## config.mk

```make
export PLATFORM = ihp-sg13g2
export DESIGN_NAME = sc_lifecontroller
export DESIGN_NICKNAME = d
export VERILOG_FILES = /design/src/rtl/sc_lifecontroller.sv
export SDC_FILE = /design/constraint.sdc
export NUM_CORES = 1
export LEC_CHECK = 0
export BUFFER_PORTS_ARGS = -buffer_cell sg13g2_buf_4
export CORE_MARGIN = 25
export CORE_UTILIZATION = 59
export DETAILED_ROUTE_END_ITERATION = 16
export GPL_ROUTABILITY_DRIVEN = 0
export PLACE_DENSITY = 0.79
export SYNTH_ARGS = -nofsm -noshare
export SYNTH_HDL_FRONTEND = slang
export SYNTH_SLANG_ARGS = --single-unit
```

## constraint.sdc

```tcl
create_clock -name SC_LIVECOUNTER_CLOCK_50 -period 1.8 [get_ports SC_LIVECOUNTER_CLOCK_50]
set_input_delay 0.18 -clock SC_LIVECOUNTER_CLOCK_50 [delete_from_list [all_inputs] [get_ports SC_LIVECOUNTER_CLOCK_50]]
set_output_delay 0.18 -clock SC_LIVECOUNTER_CLOCK_50 [all_outputs]
set_load 0.01 [all_outputs]
```

## src/rtl/sc_lifecontroller.sv

```systemverilog
// sc_lifecontroller -- life-loss sequencer in front of the live counter.
// Converts the collision level into one CUENTA decrement pulse per hit, runs a
// respawn/invulnerability window after each hit and raises a sticky game-over
// once the fed-back life count reaches zero.
// Optional build macro: SC_LIFECTRL_DEBOUNCE_EN -- replaces rising-edge hit
// detection with a DEBOUNCE_CYCLES-long saturating debounce counter.
module sc_lifecontroller #(
    parameter int unsigned GRACE_CYCLES    = 50000000,
    parameter int unsigned TIMER_WIDTH     = 26,
    parameter int unsigned DEBOUNCE_CYCLES = 4
) (
    input  logic       SC_LIVECOUNTER_CLOCK_50,
    input  logic       SC_LIVECOUNTER_RESET_InHigh,
    input  logic       SC_LIFECTRL_COLLISION_In,
    input  logic [3:0] SC_LIFECTRL_LIVES_InBUS,
    output logic       SC_LIFECTRL_CUENTA_Out,
    output logic       SC_LIFECTRL_RESPAWN_Out,
    output logic       SC_LIFECTRL_INVULN_Out,
    output logic       SC_LIFECTRL_GAMEOVER_Out
);

    // Reject parameter sets the grace timer or debounce counter cannot represent.
    if (GRACE_CYCLES < 1 || GRACE_CYCLES >= (64'd1 << TIMER_WIDTH) || DEBOUNCE_CYCLES < 1) begin : g_bad_params
        $error("sc_lifecontroller: GRACE_CYCLES/DEBOUNCE_CYCLES out of range");
    end

    typedef enum logic [2:0] {
        ST_PLAY,
        ST_HIT,
        ST_CHECK,
        ST_RESPAWN,
        ST_GAMEOVER
    } state_t;

    // Timer counts GRACE_CYCLES-1 down to 0, so the window lasts GRACE_CYCLES cycles.
    localparam logic [TIMER_WIDTH-1:0] GRACE_LOAD = TIMER_WIDTH'(GRACE_CYCLES - 1);

    state_t                 state;
    state_t                 state_next;
    logic [TIMER_WIDTH-1:0] timer;
    logic                   hit;
    logic                   no_lives;

    assign no_lives = (SC_LIFECTRL_LIVES_InBUS == 4'd0);

`ifdef SC_LIFECTRL_DEBOUNCE_EN
    localparam int unsigned      DB_W   = $clog2(DEBOUNCE_CYCLES + 1);
    localparam logic [DB_W-1:0]  DB_MAX = DB_W'(DEBOUNCE_CYCLES);
    localparam logic [DB_W-1:0]  DB_HIT = DB_W'(DEBOUNCE_CYCLES - 1);

    logic [DB_W-1:0] db_count;

    // Saturating run-length of high collision samples; frozen at 0 while invulnerable or dead.
    always_ff @(posedge SC_LIVECOUNTER_CLOCK_50 or posedge SC_LIVECOUNTER_RESET_InHigh) begin
        if (SC_LIVECOUNTER_RESET_InHigh) begin
            db_count <= '0;
        end else if (!SC_LIFECTRL_COLLISION_In || state == ST_RESPAWN || state == ST_GAMEOVER) begin
            db_count <= '0;
        end else if (db_count != DB_MAX) begin
            db_count <= db_count + 1'b1;
        end
    end

    // A hit is the single cycle in which the run length reaches DEBOUNCE_CYCLES.
    assign hit = SC_LIFECTRL_COLLISION_In && (db_count == DB_HIT);
`else
    logic collision_q;

    // Collision history: last cycle's sample, kept updating in every state.
    always_ff @(posedge SC_LIVECOUNTER_CLOCK_50 or posedge SC_LIVECOUNTER_RESET_InHigh) begin
        if (SC_LIVECOUNTER_RESET_InHigh) begin
            collision_q <= 1'b0;
        end else begin
            // NOTE: non-blocking so every register samples pre-edge values, independent of block order.
            collision_q <= SC_LIFECTRL_COLLISION_In;
        end
    end

    // Rising edge only: a collision held high never counts twice.
    assign hit = SC_LIFECTRL_COLLISION_In && !collision_q;
`endif

    // State register.
    always_ff @(posedge SC_LIVECOUNTER_CLOCK_50 or posedge SC_LIVECOUNTER_RESET_InHigh) begin
        if (SC_LIVECOUNTER_RESET_InHigh) begin
            state <= ST_PLAY;
        end else begin
            state <= state_next;
        end
    end

    // Grace timer: loaded on entry to RESPAWN, counts down to 0 without wrapping.
    always_ff @(posedge SC_LIVECOUNTER_CLOCK_50 or posedge SC_LIVECOUNTER_RESET_InHigh) begin
        if (SC_LIVECOUNTER_RESET_InHigh) begin
            timer <= '0;
        end else if (state == ST_CHECK && state_next == ST_RESPAWN) begin
            timer <= GRACE_LOAD;
        end else if (state == ST_RESPAWN && timer != '0) begin
            timer <= timer - 1'b1;
        end
    end

    // Next-state decode; hits are only honoured in PLAY.
    always_comb begin
        // NOTE: default assignment first so no path leaves state_next unassigned (no latch).
        state_next = state;
        case (state)
            ST_PLAY: begin
                if (no_lives) begin
                    state_next = ST_GAMEOVER;
                end else if (hit) begin
                    state_next = ST_HIT;
                end
            end
            ST_HIT: begin
                state_next = ST_CHECK;
            end
            ST_CHECK: begin
                // The live counter has already applied the decrement here.
                state_next = no_lives ? ST_GAMEOVER : ST_RESPAWN;
            end
            ST_RESPAWN: begin
                if (timer == '0) begin
                    state_next = ST_PLAY;
                end
            end
            ST_GAMEOVER: begin
                state_next = ST_GAMEOVER;
            end
            default: begin
                state_next = ST_PLAY;
            end
        endcase
    end

    // Moore output decode from registered state and timer only.
    always_comb begin
        SC_LIFECTRL_CUENTA_Out   = (state == ST_HIT);
        SC_LIFECTRL_RESPAWN_Out  = (state == ST_RESPAWN) && (timer == GRACE_LOAD);
        SC_LIFECTRL_INVULN_Out   = (state == ST_RESPAWN);
        SC_LIFECTRL_GAMEOVER_Out = (state == ST_GAMEOVER);
    end

endmodule
```

## ihp-sg13g2_excerpts/config.mk

```make
# Some lines of ihp-sg13g2/config.mk
# The design's config.mk overrides what is set with ?=.
export DONT_USE_CELLS += \
sg13g2_lgcp_1 \
sg13g2_sighold \
sg13g2_slgcp_1 \
sg13g2_dfrbp_2
export CORE_MARGIN ?= 17.5
export PLACE_DENSITY ?= 0.65
export MIN_ROUTING_LAYER    ?= Metal2
export MAX_ROUTING_LAYER    ?= Metal5
```

## ihp-sg13g2_excerpts/tech.lef

```lef
# Some lines of ihp-sg13g2/lef/sg13g2_tech.lef
LAYER Metal2
  TYPE ROUTING ;
  DIRECTION VERTICAL ;
  PITCH 0.48 ;
  WIDTH 0.20 ;
END Metal2
LAYER Metal3
  TYPE ROUTING ;
  DIRECTION HORIZONTAL ;
  PITCH 0.42 ;
  WIDTH 0.20 ;
END Metal3
LAYER Metal4
  TYPE ROUTING ;
  DIRECTION VERTICAL ;
  PITCH 0.48 ;
  WIDTH 0.20 ;
END Metal4
LAYER Metal5
  TYPE ROUTING ;
  DIRECTION HORIZONTAL ;
  PITCH 0.42 ;
  WIDTH 0.20 ;
END Metal5
# Some lines of ihp-sg13g2/lef/sg13g2_stdcell.lef
SITE CoreSite
  CLASS CORE ;
  SIZE 0.48 BY 3.78 ;
END CoreSite
```

## ihp-sg13g2_excerpts/setRC.tcl

```tcl
# Some lines of ihp-sg13g2/setRC.tcl
# Resistance in kohm and capacitance in pF, per um of wire. Final timing uses extracted values instead.
set_layer_rc -layer Metal2 -resistance 2.53519E-03 -capacitance 1.69121E-04
set_layer_rc -layer Metal3 -resistance 1.54329E-03 -capacitance 1.82832E-04
set_layer_rc -layer Metal4 -resistance 6.31424E-04 -capacitance 1.66454E-04
set_layer_rc -layer Metal5 -resistance 6.84051E-04 -capacitance 8.57431E-05
set_wire_rc -signal -resistance 2.07259E-03 -capacitance 1.73072E-04
set_wire_rc -clock -resistance 2.48603E-03 -capacitance 1.44812E-04
```

## ihp-sg13g2_excerpts/cells.lib

```liberty
/* Excerpt of the cell library that the flow read, with its values unchanged. Cells: for some kinds
   of gate, the type with the most total area after synthesis of the first run. It also covers part
   of the worst setup path after synthesis of the first run. Delay tables are given for some arcs of
   that path. Of an arc's conditions, only those that set its delay on the path are kept. Everything
   else is left out. */
/* ihp-sg13g2/lib/sg13g2_stdcell_typ_1p20V_25C.lib */
library (sg13g2_stdcell_typ_1p20V_25C) {
  delay_model : table_lookup;
  capacitive_load_unit (1,pf);
  leakage_power_unit : "1pW";
  time_unit : "1ns";
  voltage_unit : "1V";
  nom_temperature : 25;
  nom_voltage : 1.2;
  operating_conditions (sg13g2_stdcell_typ_1p20V_25C) {
    process : 1;
    temperature : 25;
    voltage : 1.2;
  }
  lu_table_template (TIMING_DELAY_7x7ds1) {
    variable_1 : input_net_transition;
    variable_2 : total_output_net_capacitance;
  }
  cell (sg13g2_dfrbpq_1) {
    area : 48.9888;
    cell_leakage_power : 510.516;
    pin (Q) {
      direction : "output";
      function : "IQ";
      timing () {
        related_pin : "CLK";
        timing_sense : non_unate;
        timing_type : rising_edge;
        cell_fall (TIMING_DELAY_7x7ds1) {
          index_1 ("0.0186, 0.0966, 0.174, 0.3294, 0.6408, 1.263, 2.5074");
          index_2 ("0.001, 0.0234, 0.039, 0.0648, 0.108, 0.18, 0.3");
          values ( \
            "0.154285, 0.209118, 0.243731, 0.300859, 0.396453, 0.555453, 0.820278", \
            "0.191894, 0.246853, 0.281603, 0.338701, 0.434144, 0.593605, 0.857955", \
            "0.217177, 0.272107, 0.306819, 0.363899, 0.459339, 0.618299, 0.883161", \
            "0.253708, 0.308658, 0.343414, 0.400468, 0.495945, 0.654813, 0.919667", \
            "0.304544, 0.359502, 0.394272, 0.451322, 0.546755, 0.705678, 0.97054", \
            "0.373717, 0.428682, 0.463415, 0.520528, 0.615938, 0.774976, 1.03977", \
            "0.460282, 0.51517, 0.549932, 0.607023, 0.702482, 0.861511, 1.12629" \
          );
        }
      }
    }
    pin (CLK) {
      direction : "input";
      capacitance : 0.00276968;
      rise_capacitance : 0.00296935;
      fall_capacitance : 0.00253673;
    }
    pin (D) {
      direction : "input";
      capacitance : 0.00141962;
      rise_capacitance : 0.00140953;
      fall_capacitance : 0.00142972;
    }
    pin (RESET_B) {
      direction : "input";
      capacitance : 0.00508666;
      rise_capacitance : 0.00509659;
      fall_capacitance : 0.00507838;
    }
    ff (IQ,IQN) {
      clear : "RESET_B'";
      clocked_on : "CLK";
      next_state : "D";
    }
  }
  cell (sg13g2_mux2_1) {
    area : 18.144;
    cell_leakage_power : 246.339;
    pin (X) {
      direction : "output";
      function : "(!S*A0)+(S*A1)";
      timing () {
        related_pin : "S";
        timing_sense : negative_unate;
        timing_type : combinational;
        when : "(A0 * !A1)";
        cell_fall (TIMING_DELAY_7x7ds1) {
          index_1 ("0.0186, 0.0966, 0.174, 0.3294, 0.6408, 1.263, 2.5074");
          index_2 ("0.001, 0.0234, 0.039, 0.0648, 0.108, 0.18, 0.3");
          values ( \
            "0.138607, 0.204684, 0.240811, 0.299048, 0.395457, 0.555442, 0.821987", \
            "0.171992, 0.237997, 0.274246, 0.332492, 0.428918, 0.58914, 0.855724", \
            "0.193266, 0.259153, 0.295551, 0.353757, 0.450214, 0.610351, 0.876965", \
            "0.223782, 0.289763, 0.326061, 0.384371, 0.480781, 0.640974, 0.90745", \
            "0.268417, 0.334422, 0.370815, 0.429111, 0.525507, 0.685743, 0.952196", \
            "0.330238, 0.396961, 0.433315, 0.491585, 0.588106, 0.748273, 1.01484", \
            "0.412935, 0.481315, 0.517845, 0.576458, 0.672935, 0.833431, 1.0999" \
          );
        }
      }
    }
    pin (A0) {
      direction : "input";
      capacitance : 0.00278055;
      rise_capacitance : 0.00282301;
      fall_capacitance : 0.00273808;
    }
    pin (A1) {
      direction : "input";
      capacitance : 0.00288461;
      rise_capacitance : 0.0029269;
      fall_capacitance : 0.00284232;
    }
    pin (S) {
      direction : "input";
      capacitance : 0.00505031;
      rise_capacitance : 0.00509659;
      fall_capacitance : 0.00500403;
    }
  }
  cell (sg13g2_nand3_1) {
    area : 9.072;
    cell_leakage_power : 87.1848;
    pin (Y) {
      direction : "output";
      function : "!(A*B*C)";
    }
    pin (A) {
      direction : "input";
      capacitance : 0.00287977;
      rise_capacitance : 0.00291574;
      fall_capacitance : 0.0028438;
    }
    pin (B) {
      direction : "input";
      capacitance : 0.00300949;
      rise_capacitance : 0.00311491;
      fall_capacitance : 0.00290407;
    }
    pin (C) {
      direction : "input";
      capacitance : 0.00297917;
      rise_capacitance : 0.00310025;
      fall_capacitance : 0.00285809;
    }
  }
  cell (sg13g2_o21ai_1) {
    area : 9.072;
    cell_leakage_power : 126.64;
    pin (Y) {
      direction : "output";
      function : "!((A1+A2)*B1)";
    }
    pin (A1) {
      direction : "input";
      capacitance : 0.00337155;
      rise_capacitance : 0.00346418;
      fall_capacitance : 0.00327892;
    }
    pin (A2) {
      direction : "input";
      capacitance : 0.0033406;
      rise_capacitance : 0.00352754;
      fall_capacitance : 0.00315366;
    }
    pin (B1) {
      direction : "input";
      capacitance : 0.00320963;
      rise_capacitance : 0.00329962;
      fall_capacitance : 0.00311964;
    }
  }
  cell (sg13g2_or3_1) {
    area : 12.7008;
    pin (X) {
      direction : "output";
      function : "(A+B+C)";
      timing () {
        related_pin : "B";
        timing_sense : positive_unate;
        timing_type : combinational;
        cell_rise (TIMING_DELAY_7x7ds1) {
          index_1 ("0.0186, 0.0966, 0.174, 0.3294, 0.6408, 1.263, 2.5074");
          index_2 ("0.001, 0.0234, 0.039, 0.0648, 0.108, 0.18, 0.3");
          values ( \
            "0.0619402, 0.128653, 0.172164, 0.243598, 0.363272, 0.562185, 0.893444", \
            "0.100845, 0.168181, 0.211721, 0.283231, 0.402853, 0.602032, 0.933461", \
            "0.126526, 0.195142, 0.23864, 0.310164, 0.429851, 0.628781, 0.960133", \
            "0.163857, 0.234807, 0.278529, 0.349822, 0.469597, 0.668609, 0.99984", \
            "0.215214, 0.293916, 0.336869, 0.407926, 0.527219, 0.72569, 1.05838", \
            "0.282335, 0.375686, 0.420568, 0.491051, 0.610327, 0.807465, 1.13818", \
            "0.368748, 0.485311, 0.533065, 0.603755, 0.722969, 0.921257, 1.25198" \
          );
        }
      }
    }
    pin (A) {
      direction : "input";
      capacitance : 0.00259423;
      rise_capacitance : 0.00260481;
      fall_capacitance : 0.00258366;
    }
    pin (B) {
      direction : "input";
      capacitance : 0.00252763;
      rise_capacitance : 0.00256438;
      fall_capacitance : 0.00249088;
    }
    pin (C) {
      direction : "input";
      capacitance : 0.00240308;
      rise_capacitance : 0.00249939;
      fall_capacitance : 0.00230678;
    }
  }
}
```

## After elaboration in Yosys (flattened, before gate mapping)

Cells that the tools add are included.

| storage, ports and cells | value |
|---|---|
| output and inout port bits | 4 |
| input port bits | 7 |
| register bits | 30 |

| operators by class | value |
|---|---|
| add/sub/neg operators | 1 |
| reductions and logical operators | 10 |
| muxes and demuxes | 7 |
| eq/ne operators | 6 |

Operators by type and width:

| operator | count |
|---|---|
| 26-bit 2-to-1 mux | 2 |
| 26-bit == test (second input constant) | 1 |
| 26-bit zero test | 1 |
| 26-bit nonzero test | 1 |
| 26-bit by 1-bit subtractor with 26-bit output (second input constant) | 1 |
| 3-bit one-hot mux with 5 select lines | 1 |
| 3-bit 2-to-1 mux | 4 |
| 3-bit by 2-bit == test with 1-bit output (second input constant) | 3 |
| 1-bit logical AND | 4 |
| 4-bit zero test | 1 |
| 3-bit by 1-bit == test with 1-bit output (second input constant) | 1 |
| 3-bit == test (second input constant) | 1 |
| 3-bit zero test | 1 |
| 2-bit nonzero test | 1 |
| 1-bit zero test | 1 |

## Depth between registers and ports, before layout

Gate-level depths: netlist of the first run.

| depth | value |
|---|---|
| depth in word-level cells | 8 |
| depth in mapped cells | 7 |
| gate-level depth less buffers | 5 |

## Least setup slack after synthesis of the first run

Ideal clock, no wire load.

| timing | value |
|---|---|
| kind | reg-to-reg |
| from | reg timer[0] |
| to | reg timer[17] |
| cell stages (with the launch flop) | 6 |
| setup slack | 0.517 ns |
| path buffers | 0 |
| data arrival time | 1.161 ns |
| library setup time | 0.122 ns |
| cell sequence | dfrbpq_1 -> or4_1 -> nor4_2 -> a21o_1 -> or3_1 -> mux2_1 |

| between the ends | value |
|---|---|
| cells in the longest elaborated chain, start to end | 6 |
| elaborated cells on any way between the ends | 11 |
| classes of those cells | add/sub (1); eq/ne (1); mux (4); reduce/logical (5) |

Ends and longest elaborated chain:

| element | RTL line | text |
|---|---|---|
| start: declaration | 40 | `logic [TIMER_WIDTH-1:0] timer;` |
| start signal: assignment | 99 | `timer <= timer - 1'b1;` |
| branches (longest 6 deep; another with 26-bit by 1-bit subtractor with 26-bit output) | n/a |  |

Several ways; the timed one is not identified. The select of a mux whose other input is x is not followed.
A chain may end at the register's enable or synchronous reset.

## Worst setup path in the final report of the first run

| timing | value |
|---|---|
| from | reg timer[0] |
| to | reg timer[1] |

Same word-level chain as after synthesis.

## The excerpt's cells in the synthesized netlist of the first run

Cells by type:

| cell type | count | total area (um2) |
|---|---|---|
| dfrbpq_1 | 30 | 1,469.7 |
| o21ai_1 | 14 | 127.0 |
| mux2_1 | 6 | 108.9 |
| nand3_1 | 12 | 108.9 |
| or3_1 | 5 | 63.5 |
| types not in the excerpt (27) | 118 | 1,139.4 |
| total | 185 | 3,017.3 |

## Worst setup path after synthesis of the first run, arc by arc

Ideal clock, no wire load.

| launch | value |
|---|---|
| kind | reg-to-reg |
| clock arrival at the launching flip-flop | 0.0000 ns |

Arcs:

| cell type | pins | edges | input slew (ns) | fanout | load (pF) | cell delay (ns) |
|---|---|---|---|---|---|---|
| dfrbpq_1 | CLK->Q | rise->fall | 0.0000 | 7 | 0.0198 | 0.1914 |
| or4_1 | A->X | fall->fall | 0.0684 | 3 | 0.0112 | 0.2428 |
| nor4_2 | B->Y | fall->rise | 0.0683 | 6 | 0.0203 | 0.2385 |
| a21o_1 | A1->X | rise->rise | 0.2298 | 4 | 0.0194 | 0.2149 |
| or3_1 | B->X | rise->rise | 0.0935 | 2 | 0.0084 | 0.1215 |
| mux2_1 | S->X | rise->fall | 0.0468 | 1 | 0.0014 | 0.1520 |

| at the end point | value |
|---|---|
| data arrival time | 1.1610 ns |
| data required time | 1.6782 ns |
| setup slack | 0.5172 ns |

==> metrics.txt, run 1 <==
count leader, synth dfrbpq_1; initial antenna violation count 0; fin crit share 0.8886; via count 1426; fin. max-slew vios 0; area grow syn2layout 10.10%; die height 121.5 um; CP peak stage delay 290 ps; GR Util Metal3 0.07937; max-fanout violation count 0; # clock sinks 30; DIE AREA 14770 um2; top cells by area, synth dfrbpq_1 49%, o21ai_1 4.2%, nor2_1 3.6%; HPWL after detailed placement 4109 um; htree depth 3; cell row count 18; via/cell ratio 6.726; first-pass GRT wire length 8978 um; share of layout cells above drive strength 1 0.1321; data required time of the worst path 1890 ps; Worst Hold Launch SC_LIFECTRL_COLLISION_In; Yosys warnings 1; fill cell count 243; crit path from timer[0]; Metal4 Use GR 0.0003249; DRC errors left 0; critical path class flip-flop to flip-flop; CP Capture Type flip-flop; final worst slack 200.6 ps; Clock Root Buffer buf_4; VDD IR-drop max 3.781 mV; Worst path slowest cell nor4_2; WP data arrival 1690 ps; Tapcell Cnt 0; Final ANT Viol Nets 0; power density over cell area 511.6 nW/um2; Worst-path clk slew 40 ps; Main synth FF type dfrbpq_1; crit path cell chain or4_1 > nor4_2 > a21o_1 > buf_1 > mux2_2 > a22oi_1; drt first pass iters 4; die width 121.5 um; antenna cells 0; Synth cell types 32; RSZ-0062 raised after global routing no; Metal2 capacity usage during global routing 0.1537; reg2reg setup slack 200 ps; area of the multi-input gates 1395 um2; worst hold path type input pin to flip-flop; top-level I/O count 11; leakage 109.8 nW; total negative setup slack 0 ps; vias in the first global route 1478; Reg2Reg Launch Point timer[0]; Yosys top cell area share 0.4871; initial drt markers 104; Max transition margin 0.8879; GRT Residual Overflow 0; critical-path maximum fanout 7; Critical Path Source Type flip-flop; Post-synth top cells 30 x dfrbpq_1, 15 x nor2_1, 14 x inv_1, 14 x o21ai_1, 13 x nand2_1; fmax 625.2 MHz; post-synthesis sequential area ratio 0.4871; Mapped Cells 185; Post-Syn Nets 192; status finished clean; worst slew pin tran 281.2 ps; post-synthesis register bit count 30; CTS hold repair buffers 0; Final min period 1599 ps; Starting Density 0.6242; setup bufs post-CTS 0; # nets final 219; number of buffers created by CTS 9; WL per Instance 25.10 um; Post-Syn Area 3017 um2; max-cap check violation count 0; final setup fails 0; PortBufs 10; Resized cells post-CTS 0; cell taking the most area after synthesis dfrbpq_1; GRT Total Usage 0.05604; largest net degree at the start of global routing 9; sequential cell area 1470 um2; CTS max path bufs 2; Fin. Hold Viols 0; clock skew 5.836 ps; worst slack, placed 245.9 ps; Most Crowded Layer GR Metal2; core area 4834 um2; WL final 5322 um; CTS tree done; Worst-Skew Late Latency 230 ps; average size of a mapped cell 16.31 um2
-- critical path: cells and delay by family (launching register included) --
kind / cells / cell delay, ps
AND/OR/NAND/NOR: 2 / 560
AO/OA/AOI/OAI: 2 / 320
flip-flops: 1 / 230
multiplexers: 1 / 200
buffers and inverters: 1 / 160
-- cell usage in the layout (no fill, tap or decap), types with 2 or more instances in the layout --
cell,count
or2_1,3
buf_4,19
a21o_1,7
or4_1,2
buf_1,13
nor4_2,3
nor2b_1,2
nand2b_1,3
dfrbpq_1,30
mux2_1,6
nand3_1,12
nor3_1,10
nor4_1,5
a22oi_1,2
and3_1,2
nor2_1,15
nand3b_1,3
or2_2,2
and2_1,2
nand2_1,13
o21ai_1,14
a21oi_1,10
inv_1,16
nand4_1,8
or3_1,5
-- kinds of logic after synthesis --
family                 share of synthesized area
AO/OA/AOI/OAI                             0.1136
buffers and inverters                    0.05051
flip-flops                                0.4871
multiplexers                             0.04269
AND/OR/NAND/NOR                           0.3061
-- worst paths after layout --
kind	endpoint	depth (start not counted)
worst min-delay path	collision_q	1
max in group asynchronous	timer[1]	3
min in group asynchronous	timer[11]	2
worst max register to register	timer[1]	6
worst max-delay path	timer[1]	6
worst min register to register	state[2]	1
-- layer usage --
| metal | part of all wire | wire, um |
|---|---|---|
| Metal4 | 0.036 | 191 |
| Metal3 | 0.41 | 2174 |
| Metal2 | 0.56 | 2957 |
| Metal5 | 0 | 0 |
-- report_power, final --
group | internal, W | switching, W
clock | 0.000185 | 0.000155
sequential | 0.000918 | 0.0000393
combinational | 0.000154 | 0.000247
total | 0.00126 | 0.000441
-- layout make-up --
cell class	instances	share of cell area
flip-flops and latches	30	0.4424
multi-input cells	134	0.4200
repair buffers	23	0.07209
clock buffers	9	0.03932
inverters	14	0.02294
clock inverters	2	0.003277
-- state kept, by name (all words and copies together), names as in the netlist --
register	cells
state	3
collision_q	1
timer	26
-- stage by stage --
step / hold slack, ps / area (um2) / total power [W] / utilization / std cells
floorplan: 212.2 / 3017 / 0.001241 / - / 185
CTS: 37.52 / 3322 / 0.001707 / 0.6873 / 212
global route: 16.71 / 3322 / 0.001786 / 0.6873 / 212
finish: 42.53 / 3322 / 0.001700 / 0.6873 / 212
global placement: 275.2 / 3181 / 0.001349 / 0.6580 / 201
detailed placement: 275.5 / 3181 / 0.001366 / 0.6580 / 201
(Power assumes the default switching activity.)
==> run 2: changes to the inputs <==
==> constraint.sdc (replaced) <==
create_clock -name SC_LIVECOUNTER_CLOCK_50 -period 1.8 [get_ports SC_LIVECOUNTER_CLOCK_50]
set_input_delay 0.18 -clock SC_LIVECOUNTER_CLOCK_50 [delete_from_list [all_inputs] [get_ports SC_LIVECOUNTER_CLOCK_50]]
set_output_delay 0.18 -clock SC_LIVECOUNTER_CLOCK_50 [all_outputs]
set_load 0.1 [all_outputs]
==> run 2 against run 1 <==
Fmax is 1.1% higher. First-iteration DRC count is 1.9% lower. Via count is 1.3% higher. Largest cell class unchanged. Sequential power hardly changed. Die area stayed put. Global-route usage is 0.15 points lower. Critical path type is now flip-flop to output pin. Sequential share of layout area hardly changed. Wire length is 1.6% lower. Total power is 6.7% higher. Core utilization is 0.075 points lower. Clock power hardly changed. Setup slack better by 18 ps.
==> metrics.txt, run 2 (synthesis results as in run 1) <==
status finished clean (unchanged); share of layout cells above drive strength 1 0.1381 (was 0.1321); WP data arrival 1400 ps (was 1690 ps); drt first pass iters 4 (unchanged); fill cell count 226 (was 243); largest net degree at the start of global routing 9 (unchanged); top-level I/O count 11 (unchanged); most frequent cells in the layout 30 x dfrbpq_1, 19 x buf_4, 16 x inv_1 (unchanged); GRT Residual Overflow 0 (unchanged); Placed Instance Area 3177 um2 (was 3181 um2); Fin. Hold Viols 0 (unchanged); area of the multi-input gates 1406 um2 (was 1395 um2); CTS tree done (unchanged); critical path class flip-flop to output pin (was flip-flop to flip-flop); WL final 5239 um (was 5322 um); RSZ-0062 raised after global routing no (unchanged); leakage 113.6 nW (was 109.8 nW); final setup fails 0 (unchanged); VDD IR-drop max 5.622 mV (was 3.781 mV); Clock Power Share 0.189 (was 0.200); Final ANT Viol Nets 0 (unchanged); max reg flops 26 (unchanged); DRC errors left 0 (unchanged); fin. max-slew vios 0 (unchanged); CP Capture Type output pin (was flip-flop); max-fanout violation count 0 (unchanged); HPWL after detailed placement 3947 um (was 4109 um); P_sw 0.0005545 W (was 0.0004413 W); switching share of total power 0.3057 (was 0.2597); htree depth 3 (unchanged); worst slew pin tran 285.5 ps (was 281.2 ps); most flop-heavy register timer (unchanged); fin area 3319 um2 (was 3322 um2); GRT Total Usage 0.05456 (was 0.05604); PortBufs 10 (unchanged); Resized cells post-CTS 0 (unchanged); number of buffers created by CTS 9 (unchanged); reg2reg setup slack 260 ps (was 200 ps); power density over cell area 546.6 nW/um2 (was 511.6 nW/um2); # clock sinks 30 (unchanged); most common cell after layout, fill and taps aside dfrbpq_1 (unchanged); final worst slack 218.7 ps (was 200.6 ps); core area 4834 um2 (unchanged); CP peak stage delay 230 ps (was 290 ps); critical-path maximum fanout 4 (was 7); antenna cells 0 (unchanged); fin crit share 0.8785 (was 0.8886); Placed Instances 199 (was 201); Tapcell Cnt 0 (unchanged); worst slack, placed 299.6 ps (was 245.9 ps); setup bufs post-CTS 0 (unchanged); via/cell ratio 6.881 (was 6.726); # nets final 217 (was 219); Clock Root Buffer buf_4 (unchanged); combinational group share of total power 0.283 (was 0.236); Final min period 1581 ps (was 1599 ps); vias in the first global route 1460 (was 1478); crit path cell chain inv_1 > nand4_1 > nor4_1 > nand4_1 > nor4_2 > buf_4 (was or4_1 > nor4_2 > a21o_1 > buf_1 > mux2_2 > a22oi_1); CTS hold repair buffers 0 (unchanged); max-cap check violation count 0 (unchanged); Largest regs timer (26), state (3), collision_q (1) (unchanged); total negative setup slack 0 ps (unchanged); via count 1445 (was 1426); die height 121.5 um (unchanged); fmax 632.4 MHz (was 625.2 MHz); Worst-Skew Late Latency 220 ps (was 230 ps); clock skew 7.495 ps (was 5.836 ps); initial antenna violation count 0 (unchanged); Starting Density 0.6242 (unchanged); die width 121.5 um (unchanged); Worst path slowest cell nor4_1 (was nor4_2); initial drt markers 102 (was 104); Cell Count, Final, Fillers Out 210 (was 212); worst hold path type input pin to flip-flop (unchanged); Critical Path Source Type flip-flop (unchanged); sequential power share 0.528 (was 0.564); WL per Instance 24.95 um (was 25.10 um); first-pass GRT wire length 8697 um (was 8978 um); CTS max path bufs 2 (unchanged); area grow syn2layout 9.982% (was 10.10%); Internal 0.001259 W (was 0.001258 W); DIE AREA 14770 um2 (unchanged); cell row count 18 (unchanged); data required time of the worst path 1620 ps (was 1890 ps); sequential cell area 1470 um2 (unchanged); most frequent CP cell nand4_1; Worst-path clk slew 40 ps (about the same); Max transition margin 0.8861 (was 0.8879)
run 2: changes by cell type in the layout (fill, tap and decap cells not counted), sizes merged:
cell,delta
buf,-2
run 2: final cells by class:
type / count / area share
flip-flops and latches: 30 / 0.4429
multi-input cells: 134 / 0.4237
repair buffers: 21 / 0.06780
clock buffers: 9 / 0.03937
inverters: 14 / 0.02296
clock inverters: 2 / 0.003280
run 2: layer usage:
| layer | GRT usage | up-vias | wire length [um] |
|---|---|---|---|
| Metal5 | 0 | - | 0 |
| Metal1 | - | 733 | - |
| Metal4 | 0.0003249 | 0 | 288 |
| Metal2 | 0.1400 | 654 | 2715 |
| Metal3 | 0.08457 | 58 | 2235 |
run 2: worst paths after layout:
kind                                              from                       to  cells past startpoint
max                                          timer[18]  SC_LIFECTRL_RESPAWN_Out                      6
min                           SC_LIFECTRL_COLLISION_In              collision_q                      1
max reg2reg                                   timer[0]                 timer[7]                      6
min reg2reg                                   state[0]                 state[2]                      1
max in group asynchronous  SC_LIVECOUNTER_RESET_InHigh                timer[18]                      4
min in group asynchronous  SC_LIVECOUNTER_RESET_InHigh                 state[0]                      2
run 2: per-stage QoR:
| stage | util | power (W) | hold slack [ps] |
|---|---|---|---|
| CTS | 0.6866 | 0.001820 | 42.19 |
| global placement | 0.6573 | 0.001461 | 275.0 |
| global route | 0.6866 | 0.001899 | 25.09 |
| floorplan | - | 0.001354 | 212.2 |
| finish | 0.6866 | 0.001814 | 49.64 |
| detailed placement | 0.6573 | 0.001475 | 275.2 |
run 2: power groups by stage:
stage | registers [W] | logic (W) | clock network, W
finish | 0.000957 | 0.000513 | 0.000343
global route | 0.000962 | 0.000558 | 0.000378
CTS | 0.000956 | 0.000513 | 0.000351
detailed placement | 0.000966 | 0.000509 | 0
global placement | 0.000962 | 0.000499 | 0
floorplan | 0.000955 | 0.000399 | 0
run 2: critical path, delay by kind of cell (launching register included):
family,cells,cell delay [ps]
buffers and inverters,2,300
flip-flops,1,190
AND/OR/NAND/NOR,4,710
==> run 3: changes to the inputs <==
--- a/config.mk
+++ b/config.mk
@@ -7,10 +7,11 @@
 export LEC_CHECK = 0
 export BUFFER_PORTS_ARGS = -buffer_cell sg13g2_buf_4
 export CORE_MARGIN = 25
-export CORE_UTILIZATION = 59
+export CORE_UTILIZATION = 61
 export DETAILED_ROUTE_END_ITERATION = 16
 export GPL_ROUTABILITY_DRIVEN = 0
-export PLACE_DENSITY = 0.79
+export PLACE_DENSITY = 0.82
 export SYNTH_ARGS = -nofsm -noshare
 export SYNTH_HDL_FRONTEND = slang
 export SYNTH_SLANG_ARGS = --single-unit
+export TNS_END_PERCENT = 100
==> constraint.sdc (replaced) <==
create_clock -name SC_LIVECOUNTER_CLOCK_50 -period 1.9 [get_ports SC_LIVECOUNTER_CLOCK_50]
set_input_delay 0.19 -clock SC_LIVECOUNTER_CLOCK_50 [delete_from_list [all_inputs] [get_ports SC_LIVECOUNTER_CLOCK_50]]
set_output_delay 0.19 -clock SC_LIVECOUNTER_CLOCK_50 [all_outputs]
set_load 0.1 [all_outputs]
==> run 3 against run 2 <==
Hold slack better by 19 ps. Sequential power is 5.3% lower. Combinational power is 6.0% lower. Design area is the same. Sequential share of layout area unchanged. First-iteration DRC count down 28%. Clock power decreased by 7.0%. Via count shrank 1.0%. Wire length down 2.3%. Die area down 1.9%. Critical endpoint is now timer[9].
==> metrics.txt, run 3 (synthesis results as in run 1) <==
Placed Instances 199 (unchanged); critical path class flip-flop to flip-flop (was flip-flop to output pin); # clock sinks 30 (unchanged); CTS hold repair buffers 0 (unchanged); worst slew pin tran 297.1 ps (was 285.5 ps); area grow syn2layout 9.982% (unchanged); vias in the first global route 1397 (was 1460); worst hold path type input pin to flip-flop (unchanged); Tapcell Cnt 0 (unchanged); Final ANT Viol Nets 0 (unchanged); Worst Reg-to-Reg Cells 6 (unchanged); wl on Metal2 2701 um (was 2715 um); fin crit share 0.8426; RSZ-0062 raised after global routing no (unchanged); Critical Path Source Type flip-flop (unchanged); htree depth 3 (unchanged); Hold Crit Depth 1 (unchanged); Reg2Reg Launch Point timer[0] (unchanged); WL final 5118 um (was 5239 um); fmax 624.6 MHz; status finished clean (unchanged); leakage 105.3 nW (was 113.6 nW); initial antenna violation count 0 (unchanged); share of layout cells above drive strength 1 0.1381 (unchanged); HPWL after detailed placement 3988 um (was 3947 um); CTS max path bufs 2 (unchanged); CTS tree done (unchanged); CP Capture Type flip-flop (was output pin); Metal4 WL 229 um (was 288 um); Cell Count, Final, Fillers Out 210 (unchanged); most flop-heavy register timer (unchanged); Worst-Skew Late Latency 210 ps (was 220 ps); critical-path maximum fanout 8 (was 4); final worst slack 299.1 ps (was 218.7 ps); Worst Hold Launch SC_LIFECTRL_COLLISION_In (unchanged); most common cell after layout, fill and taps aside dfrbpq_1 (unchanged); Clock Root Buffer buf_4 (unchanged); antenna cells 0 (unchanged); via count 1430 (was 1445); cell row count 18 (unchanged); # nets final 217 (unchanged); final setup fails 0 (unchanged); power density over cell area 514.6 nW/um2 (was 546.6 nW/um2); Hold WS 68.49 ps (was 49.64 ps); die height 120.3 um (was 121.5 um); DRC errors left 0 (unchanged); total negative setup slack 0 ps (unchanged); number of buffers created by CTS 9 (unchanged); WL per Instance 24.37 um (was 24.95 um); GRT Total Usage 0.05375 (was 0.05456); first-pass GRT wire length 8532 um (was 8697 um); WP data arrival 1680 ps (was 1400 ps); setup bufs post-CTS 0 (unchanged); DIE AREA 14480 um2 (was 14770 um2); Final min period 1601 ps; sequential cell area 1470 um2 (unchanged); fill cell count 226 (unchanged); total power 0.001708 W (was 0.001814 W); PortBufs 10 (unchanged); clock skew 7.057 ps (was 7.495 ps); area of the multi-input gates 1406 um2 (unchanged); Fin. Hold Viols 0 (unchanged); die width 120.3 um (was 121.5 um); crit path from timer[0] (was timer[18]); Worst-path clk slew 40 ps (about the same); Metal3 WL post-DR 2158 um (was 2235 um); VDD IR-drop max 7.783 mV (was 5.622 mV); Starting Density 0.6372 (was 0.6242); max-cap check violation count 0 (unchanged); Resized cells post-CTS 0 (unchanged); max-fanout violation count 0 (unchanged); via/cell ratio 6.810 (was 6.881); Max transition margin 0.8815 (was 0.8861); fin. max-slew vios 0 (unchanged); top-level I/O count 11 (unchanged); most frequent cells in the layout 30 x dfrbpq_1, 19 x buf_4, 16 x inv_1 (unchanged); core area 4736 um2 (was 4834 um2); initial drt markers 73 (was 102); Largest regs timer (26), state (3), collision_q (1) (unchanged); largest net degree at the start of global routing 9 (unchanged); GRT Residual Overflow 0 (unchanged); data required time of the worst path 1980 ps (was 1620 ps); drt first pass iters 4 (unchanged); max reg flops 26 (unchanged); worst slack, placed 344.7 ps (was 299.6 ps)
[run 3: path summary, 6_finish.rpt]
check | endpoint | slack, ps
worst max-delay path | timer[9] | 300
worst min-delay path | collision_q | 70
worst max register to register | timer[9] | 300
worst min register to register | state[2] | 310
max in group asynchronous | timer[11] | 1100
min in group asynchronous | state[2] | 310
[run 3: cell type report]
cell class | count | area share
sequential | 30 | 0.4429
multi-input combinational | 134 | 0.4237
timing repair buffer | 21 | 0.06780
clock buffer | 9 | 0.03937
inverter | 14 | 0.02296
clock inverter | 2 | 0.003280
[run 3: power by group]
part           switching (W)  internal [W]  total (W)
Sequential         0.0000362      0.000870   0.000906
Combinational       0.000335      0.000147   0.000482
Clock               0.000144      0.000176   0.000319
Total               0.000515       0.00119    0.00171
[run 3: worst max-delay path, cell delays in order (launching register included)]
cell	delay (ps)
dfrbpq_1	230
or4_1	260
nor4_2	300
a21o_1	300
buf_1	180
o21ai_1	90
a21oi_1	110
[run 3: layer usage]
layer,GRT usage,share of wire,up-vias
Metal1,-,-,733
Metal2,0.1377,0.53,647
Metal3,0.08296,0.42,47
Metal4,0.0009904,0.045,3
Metal5,0,0.0055,-
[run 3: through the flow]
stage / util / area, um2
after floorplan: - / 3028
after global placement: 0.6709 / 3177
after detailed placement: 0.6709 / 3177
after CTS: 0.7008 / 3319
after global routing: 0.7008 / 3319
final: 0.7008 / 3319
